File: config.mk
export PLATFORM = ihp-sg13g2
export DESIGN_NAME = uart_tx_ctrl_flat
export DESIGN_NICKNAME = d
export VERILOG_FILES = /design/src/rtl/uart_tx_ctrl_if.sv /design/src/rtl/uart_tx_ctrl.sv /design/src/flat_wrapper.sv
export SDC_FILE = /design/constraint.sdc
export NUM_CORES = 1
export LEC_CHECK = 0
export BUFFER_PORTS_ARGS = -buffer_cell sg13g2_buf_2
export CAP_MARGIN = 15
export CELL_PAD_IN_SITES_DETAIL_PLACEMENT = 1
export CELL_PAD_IN_SITES_GLOBAL_PLACEMENT = 1
export CORE_MARGIN = 20
export CORE_UTILIZATION = 34
export CTS_CLUSTER_DIAMETER = 150
export DETAILED_ROUTE_END_ITERATION = 12
export MAX_ROUTING_LAYER = Metal4
export PLACE_DENSITY_LB_ADDON = 0.3
export SYNTH_ARGS = -nofsm -noshare
export SYNTH_HDL_FRONTEND = slang
export SYNTH_SLANG_ARGS = --single-unit
File: constraint.sdc
create_clock -name clck -period 0.8 [get_ports clck]
set_input_delay 0.12 -clock clck [delete_from_list [all_inputs] [get_ports clck]]
set_output_delay 0.12 -clock clck [all_outputs]
set_load 0.1 [all_outputs]
File: src/rtl/uart_tx_ctrl_if.sv
`default_nettype none
// +-----------------------------------------------------------------------+
// | Module : uart_tx_ctrl_if                                              |
// | Brief  : Request/serializer/line bundle between a requester and the   |
// |          uart_tx_ctrl frame controller.                               |
// | Rev    : 1.0  initial release                                         |
// +-----------------------------------------------------------------------+
interface uart_tx_ctrl_if;
  logic [7:0] p_data;
  logic       data_valid;
  logic       par_en;
  logic       par_typ;
  logic       ser_done;
  logic       ser_data;
  logic [7:0] ser_p_data;
  logic       ser_en;
  logic [1:0] mux_sel;
  logic       tx_out;
  logic       busy;
  logic       ser_err;

  modport master (
    output p_data, data_valid, par_en, par_typ, ser_done, ser_data,
    input  ser_p_data, ser_en, mux_sel, tx_out, busy, ser_err
  );

  modport slave (
    input  p_data, data_valid, par_en, par_typ, ser_done, ser_data,
    output ser_p_data, ser_en, mux_sel, tx_out, busy, ser_err
  );
endinterface
`default_nettype wire

File: src/rtl/uart_tx_ctrl.sv
`default_nettype none
// +-----------------------------------------------------------------------+
// | Module : uart_tx_ctrl                                                 |
// | Brief  : UART transmit frame controller (start/data/parity/stop).     |
// |          Parity support compiled in with UART_TX_PARITY_EN.           |
// | Rev    : 1.0  initial release                                         |
// +-----------------------------------------------------------------------+
module uart_tx_ctrl #(
  parameter int STOP_BITS = 1
) (
  input  logic          clck,
  input  logic          rst,
  uart_tx_ctrl_if.slave tx_bus
);

`ifdef UART_TX_PARITY_EN
  typedef enum logic [2:0] {
    S_IDLE   = 3'd0,
    S_START  = 3'd1,
    S_DATA   = 3'd2,
    S_PARITY = 3'd3,
    S_STOP   = 3'd4
  } state_t;
`else
  typedef enum logic [2:0] {
    S_IDLE   = 3'd0,
    S_START  = 3'd1,
    S_DATA   = 3'd2,
    S_STOP   = 3'd4
  } state_t;
`endif

  localparam logic c_STOP_LAST = (STOP_BITS == 2);

  state_t     r_state;
  state_t     w_next;
  state_t     w_after_data;
  logic [2:0] r_cnt;
  logic       r_stop_cnt;
  logic [7:0] r_pdata;
  logic       r_err;
  logic       w_accept;
  logic       w_data_exit;
  logic       w_err_set;
  logic       w_ser_en;
  logic       w_tx;
  logic [1:0] w_mux;

  assign w_accept    = (r_state == S_IDLE) && tx_bus.data_valid;
  assign w_data_exit = (r_state == S_DATA) && (tx_bus.ser_done || (r_cnt == 3'd7));
  // Error when completion and the eighth bit disagree: done early, or missing at bit 7.
  assign w_err_set   = (r_state == S_DATA) && (tx_bus.ser_done != (r_cnt == 3'd7));

`ifdef UART_TX_PARITY_EN
  logic r_par_en;
  logic r_par_bit;

  always_ff @(posedge clck) begin
    if (rst) begin
      r_par_en  <= 1'b0;
      r_par_bit <= 1'b0;
    end else if (w_accept) begin
      r_par_en  <= tx_bus.par_en;
      r_par_bit <= (^tx_bus.p_data) ^ tx_bus.par_typ;
    end
  end

  assign w_after_data = r_par_en ? S_PARITY : S_STOP;
`else
  logic w_unused_par;
  assign w_unused_par = tx_bus.par_en ^ tx_bus.par_typ;
  assign w_after_data = S_STOP;
`endif

  always_comb begin
    w_next   = r_state;
    w_ser_en = 1'b0;
    w_mux    = 2'b01;
    w_tx     = 1'b1;
    case (r_state)
      S_IDLE: begin
        if (tx_bus.data_valid) w_next = S_START;
      end
      S_START: begin
        w_ser_en = 1'b1;
        w_mux    = 2'b00;
        w_tx     = 1'b0;
        w_next   = S_DATA;
      end
      S_DATA: begin
        w_mux = 2'b10;
        w_tx  = tx_bus.ser_data;
        if (w_data_exit) w_next = w_after_data;
      end
`ifdef UART_TX_PARITY_EN
      S_PARITY: begin
        w_mux  = 2'b11;
        w_tx   = r_par_bit;
        w_next = S_STOP;
      end
`endif
      S_STOP: begin
        if (r_stop_cnt == c_STOP_LAST) w_next = S_IDLE;
      end
      default: w_next = S_IDLE;
    endcase
  end

  always_ff @(posedge clck) begin
    if (rst) begin
      r_state    <= S_IDLE;
      r_cnt      <= 3'd0;
      r_stop_cnt <= 1'b0;
      r_pdata    <= 8'd0;
      r_err      <= 1'b0;
    end else begin
      r_state    <= w_next;
      r_cnt      <= ((r_state == S_DATA) && !w_data_exit) ? r_cnt + 3'd1 : 3'd0;
      r_stop_cnt <= ((r_state == S_STOP) && (w_next == S_STOP)) ? 1'b1 : 1'b0;
      if (w_accept) begin
        r_pdata <= tx_bus.p_data;
        r_err   <= 1'b0;
      end else if (w_err_set) begin
        r_err   <= 1'b1;
      end
    end
  end

  assign tx_bus.ser_p_data = r_pdata;
  assign tx_bus.ser_en     = w_ser_en;
  assign tx_bus.mux_sel    = w_mux;
  assign tx_bus.tx_out     = w_tx;
  assign tx_bus.busy       = (r_state != S_IDLE);
  assign tx_bus.ser_err    = r_err;

endmodule
`default_nettype wire
File: src/flat_wrapper.sv
// flat-port wrapper written by rule: the top's interface ports become plain ports
module uart_tx_ctrl_flat 
#(
  parameter int STOP_BITS = 1
)
  (clck, rst, tx_bus_p_data, tx_bus_data_valid, tx_bus_par_en, tx_bus_par_typ, tx_bus_ser_done, tx_bus_ser_data, tx_bus_ser_p_data, tx_bus_ser_en, tx_bus_mux_sel, tx_bus_tx_out, tx_bus_busy, tx_bus_ser_err);
  uart_tx_ctrl_if tx_bus_i ();
  input  logic clck;
  input  logic rst;
  input wire logic [$bits(tx_bus_i.p_data)-1:0] tx_bus_p_data;
  input wire logic [$bits(tx_bus_i.data_valid)-1:0] tx_bus_data_valid;
  input wire logic [$bits(tx_bus_i.par_en)-1:0] tx_bus_par_en;
  input wire logic [$bits(tx_bus_i.par_typ)-1:0] tx_bus_par_typ;
  input wire logic [$bits(tx_bus_i.ser_done)-1:0] tx_bus_ser_done;
  input wire logic [$bits(tx_bus_i.ser_data)-1:0] tx_bus_ser_data;
  output wire logic [$bits(tx_bus_i.ser_p_data)-1:0] tx_bus_ser_p_data;
  output wire logic [$bits(tx_bus_i.ser_en)-1:0] tx_bus_ser_en;
  output wire logic [$bits(tx_bus_i.mux_sel)-1:0] tx_bus_mux_sel;
  output wire logic [$bits(tx_bus_i.tx_out)-1:0] tx_bus_tx_out;
  output wire logic [$bits(tx_bus_i.busy)-1:0] tx_bus_busy;
  output wire logic [$bits(tx_bus_i.ser_err)-1:0] tx_bus_ser_err;
  assign tx_bus_i.p_data = tx_bus_p_data;
  assign tx_bus_i.data_valid = tx_bus_data_valid;
  assign tx_bus_i.par_en = tx_bus_par_en;
  assign tx_bus_i.par_typ = tx_bus_par_typ;
  assign tx_bus_i.ser_done = tx_bus_ser_done;
  assign tx_bus_i.ser_data = tx_bus_ser_data;
  assign tx_bus_ser_p_data = tx_bus_i.ser_p_data;
  assign tx_bus_ser_en = tx_bus_i.ser_en;
  assign tx_bus_mux_sel = tx_bus_i.mux_sel;
  assign tx_bus_tx_out = tx_bus_i.tx_out;
  assign tx_bus_busy = tx_bus_i.busy;
  assign tx_bus_ser_err = tx_bus_i.ser_err;
  uart_tx_ctrl #(.STOP_BITS(STOP_BITS)) u_core (.clck(clck), .rst(rst), .tx_bus(tx_bus_i));
endmodule
==> metrics, run 1 <==
outcome=finished, violations left; failing checks=setup timing; fin util=roughly 60%; Total Wirelength=3529 um; crit path kind=reg -> out; Flop pwr share=around three fifths; worst setup path start=u_core.r_state[1]; # H-tree levels=2; Max Root-Sink Buffers=2; R2R depth=7; achievable frequency=just over 1000 MHz; Synth Register Bits=16; DPL Wire Length=approximately 2500 um; Antenna Nets Post-Route=0; worst vdd ir=4860 uV; Hold Crit Depth=3; Die Height=roughly 100 um; Comb power frac=a little under a quarter; Initial Utilization=a little under two fifths; skew final=between 0.007 and 0.008 ns; unrepaired setup endpoints after global routing=true; CP Capture Point=tx_bus_tx_out; GRT overflow=0; Core ar.=approximately 3500 um2; via count=between 700 and 800; Int Power=around 0.0015 W; Static Leak=about 88 nW; reg2reg end=u_core.tx_bus.ser_p_data[5]; initial antenna violation count=0; Tcrit/Tclk final=123.6%; DR WL/cell=24.34 um; # IOs=29; fill cell count=~240; ant diodes=0; DRC=0; Max Slew Vio Count=0; Nets=160; Final Critical Period=roughly 0.99 ns; final setup fails=16; Seq/Total Area, Yosys=a little under 60%; PD cells=around 900 nW/um2; DRT iter0 DRCs=between 40 and 50; Worst Tran Pin Value=approximately 0.22 ns; Hold Path Class=in -> reg; first-pass GRT wire length=between 5000 and 6000 um; Worst-path clk slew=about 0.050 ns; # rows=15; port bufs=26; Hold Vio Cnt, Final=0; WL Metal4=about 6 um; gr busiest metal=Metal2; CTS buffer count=5; Cells after Synth=just under 80; router iterations before antenna repair=3; Max-slew headroom=91.33%; number of max-fanout violations in the final report=0; Setup crit end kind=output port; pin count of the biggest net entering global routing=9; Clk pwr share=between 15 and 20%; root buffer cell=buf_2; Crit Path Max Fanout=3; number of max-cap violations=0; CP Data Required Time=0.68 ns; Mean Syn Cell Area=17.46 um2; vias in the first global route=approximately 770; Die ar.=10,590 um2; share of cells above drive strength 1=between 40% and 50%; Tap Count=0; Metal2 Track Usage GR=about 12%; routability cong.=~0.63; Ys Warns=1; clk sink count=16; Post-Syn Area=~1300 um2; vias per cell=roughly 5.0; Net Sw Frac=about 25%; hold buffer count at cts=0; worst-skew pair later-pin latency=0.19 ns; routing usage on Metal3=under 10%; Synth-to-Final Area Change=60.86%; dpl ws=-0.03281 ns; hold_ws=0.09281 ns; die span in x=slightly above 100 um; PnR worst setup slack=-0.1885 ns; Metal2 WL=approximately 2000 um; crit start category=flip-flop; Synth cell types=24; r2r setup slk=-0.16 ns; worst path arrival time=a little under 0.9 ns; GRT Total Usage=under 10%; GR Util Metal4=0%; wire length on Metal3=~1500 um; reg2reg start=u_core.r_state[1]; Switching Power=between 0.0004 and 0.0005 W; CTS tree=done
-- Yosys cell counts --
cell type,count,area share (%)
dfrbpq_1,16,58
inv_1,13,5.3
o21ai_1,9,6.1
nand4_1,8,6.5
nor2_1,5,2.7
nand2b_1,3,2.0
a21oi_1,2,1.3
and2_1,2,1.3
and3_1,2,1.9
nand2_1,2,1.1
nand3_1,2,1.3
a21o_1,1,0.94
a21o_2,1,1.1
a221oi_1,1,1.1
buf_2,1,0.67
buf_8,1,1.8
nor2_2,1,0.81
nor2b_1,1,0.67
nor2b_2,1,0.94
nor4_1,1,0.81
or2_1,1,0.67
tiehi,1,0.54
xnor2_1,1,1.1
xor2_1,1,1.1
-- per-layer routing --
metal / vias to the layer above / part of all wire (%)
Metal5: - / 0
Metal4: 0 / 0.17
Metal3: 2 / 42
Metal2: 331 / 58
Metal1: 388 / -
-- power by group through the flow --
stage                     logic [W]  clock network [W]  registers (W)
final                      0.000458           0.000336        0.00114
after detailed placement   0.000407                  0        0.00116
after global placement     0.000400                  0        0.00115
after CTS                  0.000428           0.000347        0.00114
after floorplan            0.000161                  0        0.00125
after global routing       0.000481           0.000385        0.00114
-- timing repair --
| action | CTS | global route |
|---|---|---|
| gates cloned | 0 | 0 |
| endpoints found under the setup margin | 11 | 19 |
| setup buffers | 8 | 7 |
| gates resized for setup | 7 | 12 |
| pin swaps | 9 | 9 |
-- logic make-up (layout without fill, tap and decap cells) --
| kind of cell | Yosys count | in the layout | synth area share, % |
|---|---|---|---|
| other cells | 1 | 16 | 0.5398 |
| compound gates | 14 | 14 | 10.53 |
| flops | 16 | 16 | 58.30 |
| buf+inv | 15 | 68 | 7.692 |
| simple gates | 29 | 29 | 20.78 |
| xor+xnor | 2 | 2 | 2.159 |
-- flip-flops by register name, summed over array words and instances (netlist names) --
| register | cells |
|---|---|
| u_core.r_cnt | 3 |
| u_core.r_state | 3 |
| u_core.r_stop_cnt | 1 |
| u_core.tx_bus.ser_err | 1 |
| u_core.tx_bus.ser_p_data | 8 |
-- worst max-delay path, cell delays in order, from the launching register on --
cell and delay [ns]:
dfrbpq_2 0.20, buf_1 0.08, nor2_2 0.08, and2_2 0.16, a21oi_2 0.06, buf_16 0.11
-- cell type report --
class | instances | area [um2] | area share [%]
flip-flops and latches | 16 | 791.1 | 36.58
repair buffers | 48 | 629.6 | 29.11
tie cells | 16 | 116.1 | 5.369
multi-input cells | 45 | 489.9 | 22.65
inverters | 13 | 76.20 | 3.523
clock buffers | 7 | 59.88 | 2.768
-- placed cells by master (no fill, tap or decap), drive strengths merged, types with 3 or more instances in the layout --
cell / Yosys / layout
inv: 13 / 13
dfrbpq: 16 / 16
o21ai: 9 / 9
nand2b: 3 / 3
nor2: 6 / 6
tiehi: 1 / 16
nand4: 8 / 8
buf: 2 / 55
-- through the flow --
| step | instances | total power, W | cell area [um2] | setup TNS [ns] |
|---|---|---|---|---|
| 2_1_floorplan | 92 | 0.001410 | 1477 | -0.4954 |
| 4_1_cts | 140 | 0.001916 | 2050 | -0.7384 |
| 5_1_grt | 145 | 0.002009 | 2163 | -3.056 |
| 3_3_place_gp | 126 | 0.001554 | 1916 | 0 |
| 6_report | 145 | 0.001937 | 2163 | -2.197 |
| 3_5_place_dp | 126 | 0.001563 | 1916 | -0.05668 |
-- how the worst min path moves through the flow --
stage	from	to	slack (ns)
finish	tx_bus_p_data[1]	u_core.tx_bus.ser_p_data[1]	0.09
detailed placement	u_core.r_stop_cnt	u_core.r_stop_cnt	0.28
global placement	u_core.r_stop_cnt	u_core.r_stop_cnt	0.27
CTS	tx_bus_p_data[1]	u_core.tx_bus.ser_p_data[1]	0.08
global route	tx_bus_p_data[7]	u_core.tx_bus.ser_p_data[7]	0.07
floorplan	rst	u_core.r_stop_cnt	0.19
Note: power is estimated with default switching activity, not from simulation.
==> run 2, diff against run 1 <==
--- a/config.mk
+++ b/config.mk
@@ -15,6 +15,7 @@
 export DETAILED_ROUTE_END_ITERATION = 12
 export MAX_ROUTING_LAYER = Metal4
 export PLACE_DENSITY_LB_ADDON = 0.3
+export REMOVE_ABC_BUFFERS = 1
 export SYNTH_ARGS = -nofsm -noshare
 export SYNTH_HDL_FRONTEND = slang
 export SYNTH_SLANG_ARGS = --single-unit
==> metrics, run 2 (synthesis gave the netlist of run 1 again) <==
router iterations before antenna repair=3 (unchanged); CTS buffer count=5 (unchanged); reg2reg start=u_core.r_state[1]; max reg flops=8 (unchanged); unrepaired setup endpoints after global routing=true; Slowest cell on crit path=dfrbpq_2; Die Height=102.9 um (unchanged); number of max-fanout violations in the final report=0 (unchanged); R2R depth=7 (unchanged); Worst-path clk slew=0.04 ns (about the same); Max Root-Sink Buffers=2 (unchanged); # rows=15 (unchanged); Core ar.=3538 um2 (unchanged); Synth-to-Final Area Change=58.16%; DPL Wire Length=2410 um (-5.1%); via count=695 (-3.6%); Nets=158 (-1.3%); fin util=60.10% (-1.0 points); DRC=0 (unchanged); # H-tree levels=2 (unchanged); worst setup path start=u_core.r_state[1]; final setup fails=16 (unchanged); vias in the first global route=785 (+1.8%); r2r setup slk=-0.15 ns (about the same); Antenna Nets Post-Route=0 (unchanged); GRT overflow=0 (unchanged); Max-slew headroom=91.33% (about the same); CTS tree=done; Tcrit/Tclk final=122.3% (-1.3 points); Total Wirelength=3159 um (-10%); share of cells above drive strength 1=38.30% (-1.7 points); Worst Tran Pin Value=0.2175 ns (+0.00003076 ns); Initial Utilization=38.00% (unchanged); achievable frequency=1022 MHz (+1.0%); outcome=finished, violations left; crit start category=flip-flop; routability cong.=0.6363 (+0.33%); Tap Count=0 (unchanged); number of max-cap violations=0 (unchanged); first-pass GRT wire length=4989 um (-3.2%); Hold Vio Cnt, Final=0 (unchanged); most frequent cells in the layout=30 x buf_2, 16 x tiehi, 13 x dfrbpq_1; reg2reg end=u_core.tx_bus.ser_p_data[6]; pin count of the biggest net entering global routing=9 (unchanged); Hold Path Class=in -> reg; die span in x=102.9 um (unchanged); GR Util Metal4=0% (unchanged); clk sink count=16 (unchanged); PnR worst setup slack=-0.1785 ns (+0.01007 ns); largest stage delay on the critical path=0.20 ns (about the same); worst path arrival time=0.86 ns (about the same); Final Critical Period=0.9785 ns (-0.01007 ns); worst-skew pair later-pin latency=0.19 ns (about the same); crit path kind=reg -> out; GRT Total Usage=6.242% (-0.31 points); worst-path cell chain=nor2b_2 -> nand2b_1 -> inv_2 -> a21oi_2 -> buf_16; Die ar.=10,590 um2 (unchanged); CP Data Required Time=0.68 ns (about the same); Max Slew Vio Count=0 (unchanged); root buffer cell=buf_2; DRT iter0 DRCs=23 (-47%); CP Capture Point=tx_bus_tx_out; initial antenna violation count=0 (unchanged); worst vdd ir=4547 uV (-6.4%); Crit Path Max Fanout=3 (unchanged); Metal2 Track Usage GR=10.95% (-1.1 points); port bufs=26 (unchanged); Static Leak=88.92 nW (+1.4%); DR WL/cell=22.40 um (-7.9%); # IOs=29 (unchanged); ant diodes=0 (unchanged); failing checks=setup timing; skew final=0.005483 ns (-0.001531 ns); most common cell after layout, fill and taps aside=buf_2; gr busiest metal=Metal2; routing usage on Metal3=7.388% (+0.068 points); Setup crit end kind=output port; PD cells=887.1 nW/um2 (-0.95%); vias per cell=4.929 (-0.87%); fill cell count=239 (+1.3%); Hold Crit Depth=3 (unchanged); final total power=0.001887 W (-2.6%)
-- run 2: changes by cell type in the layout (fill, tap and decap cells not counted), sizes merged --
cell and change:
buf -4
-- run 2: worst min path at each step --
stage / start / to / slack, ns
final: tx_bus_p_data[4] / u_core.tx_bus.ser_p_data[4] / 0.11
after global routing: tx_bus_p_data[1] / u_core.tx_bus.ser_p_data[1] / 0.09
after CTS: tx_bus_p_data[5] / u_core.tx_bus.ser_p_data[5] / 0.09
after detailed placement: u_core.r_cnt[0] / u_core.r_cnt[0] / 0.29
after global placement: u_core.r_stop_cnt / u_core.r_stop_cnt / 0.27
after floorplan: rst / u_core.r_stop_cnt / 0.19
-- run 2: area by class of cell --
cell class / instances / area (um2) / area share, %
tie cells: 16 / 116.1 / 5.461
multi-input cells: 45 / 482.6 / 22.70
flip-flops and latches: 16 / 789.3 / 37.12
clock buffers: 5 / 45.36 / 2.133
repair buffers: 46 / 620.5 / 29.18
inverters: 13 / 72.58 / 3.413
-- run 2: power breakdown --
group | total, W | switching [W] | internal, W
Sequential | 0.00114 | 0.0000135 | 0.00113
Combinational | 0.000453 | 0.000279 | 0.000174
Clock | 0.000294 | 0.000171 | 0.000123
-- run 2: metrics by stage --
stage                     TNS [ns]  setup slack [ns]  hold slack, ns  instances  instance area, um2
after global placement    -0.02788          -0.02788          0.2712        129                1914
after detailed placement   -0.1700          -0.08475          0.2866        129                1914
after CTS                   -1.209           -0.1749         0.09111        140                2077
final                       -2.054           -0.1785          0.1051        141                2126
after global routing        -3.286           -0.2656         0.08946        141                2126
after floorplan             -1.642           -0.6872          0.1880         90                1421
-- run 2: routing by layer --
| metal | routed length (um) | vias to the layer above |
|---|---|---|
| Metal3 | 1396 | 2 |
| Metal2 | 1758 | 312 |
| Metal4 | 3 | 0 |
| Metal5 | 0 | - |
| Metal1 | - | 381 |
-- run 2: what timing repair did --
item,CTS,global route
hold endpoints to repair,0,0
hold buffers,0,0
pin swaps,6,8
resized for setup,17,7
setup endpoints to repair,10,21
setup buffers,6,1
-- run 2: critical path: cells and delay by family (launching register included) --
family | cells | cell delay [ns]
and+or+nand+nor | 2 | 0.22
AOI/OAI and AO/OA | 1 | 0.09
DFF | 1 | 0.20
buffers and inverters | 2 | 0.17
==> run 3, diff against run 2 <==
--- a/config.mk
+++ b/config.mk
@@ -13,7 +13,6 @@
 export CORE_UTILIZATION = 34
 export CTS_CLUSTER_DIAMETER = 150
 export DETAILED_ROUTE_END_ITERATION = 12
-export MAX_ROUTING_LAYER = Metal4
 export PLACE_DENSITY_LB_ADDON = 0.3
 export REMOVE_ABC_BUFFERS = 1
 export SYNTH_ARGS = -nofsm -noshare
==> metrics, run 3 (synthesis gave the netlist of run 1 again) <==
GRT overflow=0 (unchanged); post-route cell area=2126 um2 (unchanged); Nets=158 (unchanged); Tcrit/Tclk final=122.4% (about the same); Antenna Nets Post-Route=0 (unchanged); die span in x=102.9 um (unchanged); Hold Vio Cnt, Final=0 (unchanged); PnR worst setup slack=-0.1790 ns (-0.0005000 ns); first-pass GRT wire length=4939 um (-1.0%); Hold Crit Depth=3 (unchanged); hold buffer count at cts=0 (unchanged); Hold Path Class=in -> reg; share of cells above drive strength 1=38.30% (unchanged); root buffer cell=buf_2; routing usage on Metal3=7.423% (+0.034 points); most common cell after layout, fill and taps aside=buf_2; via count=687 (-1.2%); GRT Total Usage=4.466% (-1.8 points); GR Util Metal4=0% (unchanged); Crit Path Max Fanout=3 (unchanged); pin count of the biggest net entering global routing=9 (unchanged); Metal2 Track Usage GR=10.86% (-0.091 points); vias in the first global route=782 (-0.38%); CTS tree=done; Initial Utilization=38.00% (unchanged); Die Height=102.9 um (unchanged); worst-skew pair later-pin latency=0.19 ns (about the same); skew final=0.005333 ns (-0.0001504 ns); CTS buffer count=5 (unchanged); vias per cell=4.872 (-1.2%); wire length on Metal3=1385 um (-0.79%); failing checks=setup timing; number of max-cap violations=0 (unchanged); router iterations before antenna repair=4 (+1); # IOs=29 (unchanged); ant diodes=0 (unchanged); hold_ws=0.1053 ns (+0.0001930 ns); initial antenna violation count=0 (unchanged); Die ar.=10,590 um2 (unchanged); port bufs=26 (unchanged); number of max-fanout violations in the final report=0 (unchanged); r2r setup slk=-0.15 ns (about the same); Max-slew headroom=91.36% (about the same); Total Wirelength=3162 um (about the same); worst-path cell chain=nor2b_2 -> nand2b_1 -> inv_2 -> a21oi_2 -> buf_16; largest stage delay on the critical path=0.20 ns (about the same); dpl cell area=1914 um2 (unchanged); crit start category=flip-flop; Final Critical Period=0.9790 ns (+0.0005000 ns); gr busiest metal=Metal2; unrepaired setup endpoints after global routing=true; Worst-path clk slew=0.05 ns (about the same); # rows=15 (unchanged); Synth-to-Final Area Change=58.16% (unchanged); WL Metal4=6 um (+100%); max reg flops=8 (unchanged); CP Data Required Time=0.68 ns (about the same); Max Slew Vio Count=0 (unchanged); clk sink count=16 (unchanged); Slowest cell on crit path=dfrbpq_2; Static Leak=88.92 nW (unchanged); outcome=finished, violations left; PD cells=887.3 nW/um2 (about the same); worst path arrival time=0.86 ns (about the same); Setup crit end kind=output port; worst vdd ir=4553 uV (+0.13%); DR WL/cell=22.43 um (about the same); DRC=0 (unchanged); Core ar.=3538 um2 (unchanged); routability cong.=0.5144 (-19%); crit path kind=reg -> out; DRT iter0 DRCs=35 (+52%); Tap Count=0 (unchanged); # H-tree levels=2 (unchanged); most frequent cells in the layout=30 x buf_2, 16 x tiehi, 13 x dfrbpq_1; R2R depth=7 (unchanged); Metal2 WL=1769 um (+0.63%); Worst Tran Pin Value=0.2166 ns (-0.0009382 ns); Max Root-Sink Buffers=2 (unchanged); DPL Wire Length=2410 um (unchanged); final setup fails=15 (-1); achievable frequency=1021 MHz (about the same)
[run 3: cell counts in the layout (fill, tap and decap cells not counted)]
Identical to the previous run, type by type.
[run 3: worst max-delay path: cells and delay by family, from the launching register on]
kind | cells | cell delay [ns]
buffers and inverters | 2 | 0.17
flip-flops | 1 | 0.20
AND/OR/NAND/NOR | 2 | 0.22
AO/OA/AOI/OAI | 1 | 0.09
[run 3: report_power, final]
part           switching (W)  total [W]  internal (W)
clock               0.000171   0.000295      0.000123
combinational       0.000279   0.000453      0.000174
sequential         0.0000135    0.00114       0.00113
[run 3: timing repair]
| action | 4_1_cts | 5_1_grt |
|---|---|---|
| setup endpoints to repair | 10 | 21 |
| pin swaps | 6 | 8 |
| setup buffers | 6 | 1 |
| gates resized for setup | 17 | 7 |
[run 3: worst paths after layout]
check / end / startpoint
worst max register to register: u_core.tx_bus.ser_p_data[6] / u_core.r_state[1]
worst min-delay path: u_core.tx_bus.ser_p_data[1] / tx_bus_p_data[1]
worst max-delay path: tx_bus_tx_out / u_core.r_state[1]
worst min register to register: u_core.r_stop_cnt / u_core.r_stop_cnt
[run 3: metrics by stage]
step	utilization (%)	worst slack, ns	TNS (ns)	power (W)	cells
final	60.10	-0.1790	-2.000	0.001887	141
after global placement	54.10	-0.02788	-0.02788	0.001549	129
after floorplan	-	-0.6872	-1.642	0.001393	90
after global routing	60.10	-0.2656	-3.274	0.001962	141
after detailed placement	54.10	-0.08475	-0.1700	0.001557	129
after CTS	58.72	-0.1749	-1.209	0.001895	140
[run 3: area by class of cell]
| class | count | area, um2 |
|---|---|---|
| inverter | 13 | 72.58 |
| fill | 239 | 1412 |
| sequential | 16 | 789.3 |
| tie | 16 | 116.1 |
| multi-input combinational | 45 | 482.6 |
| timing repair buffer | 46 | 620.5 |
| clock buffer | 5 | 45.36 |
[run 3: metal layers]
metal	vias up	part of all wire, %
Metal5	-	0
Metal4	0	0.19
Metal3	2	44
Metal2	302	56
Metal1	383	-
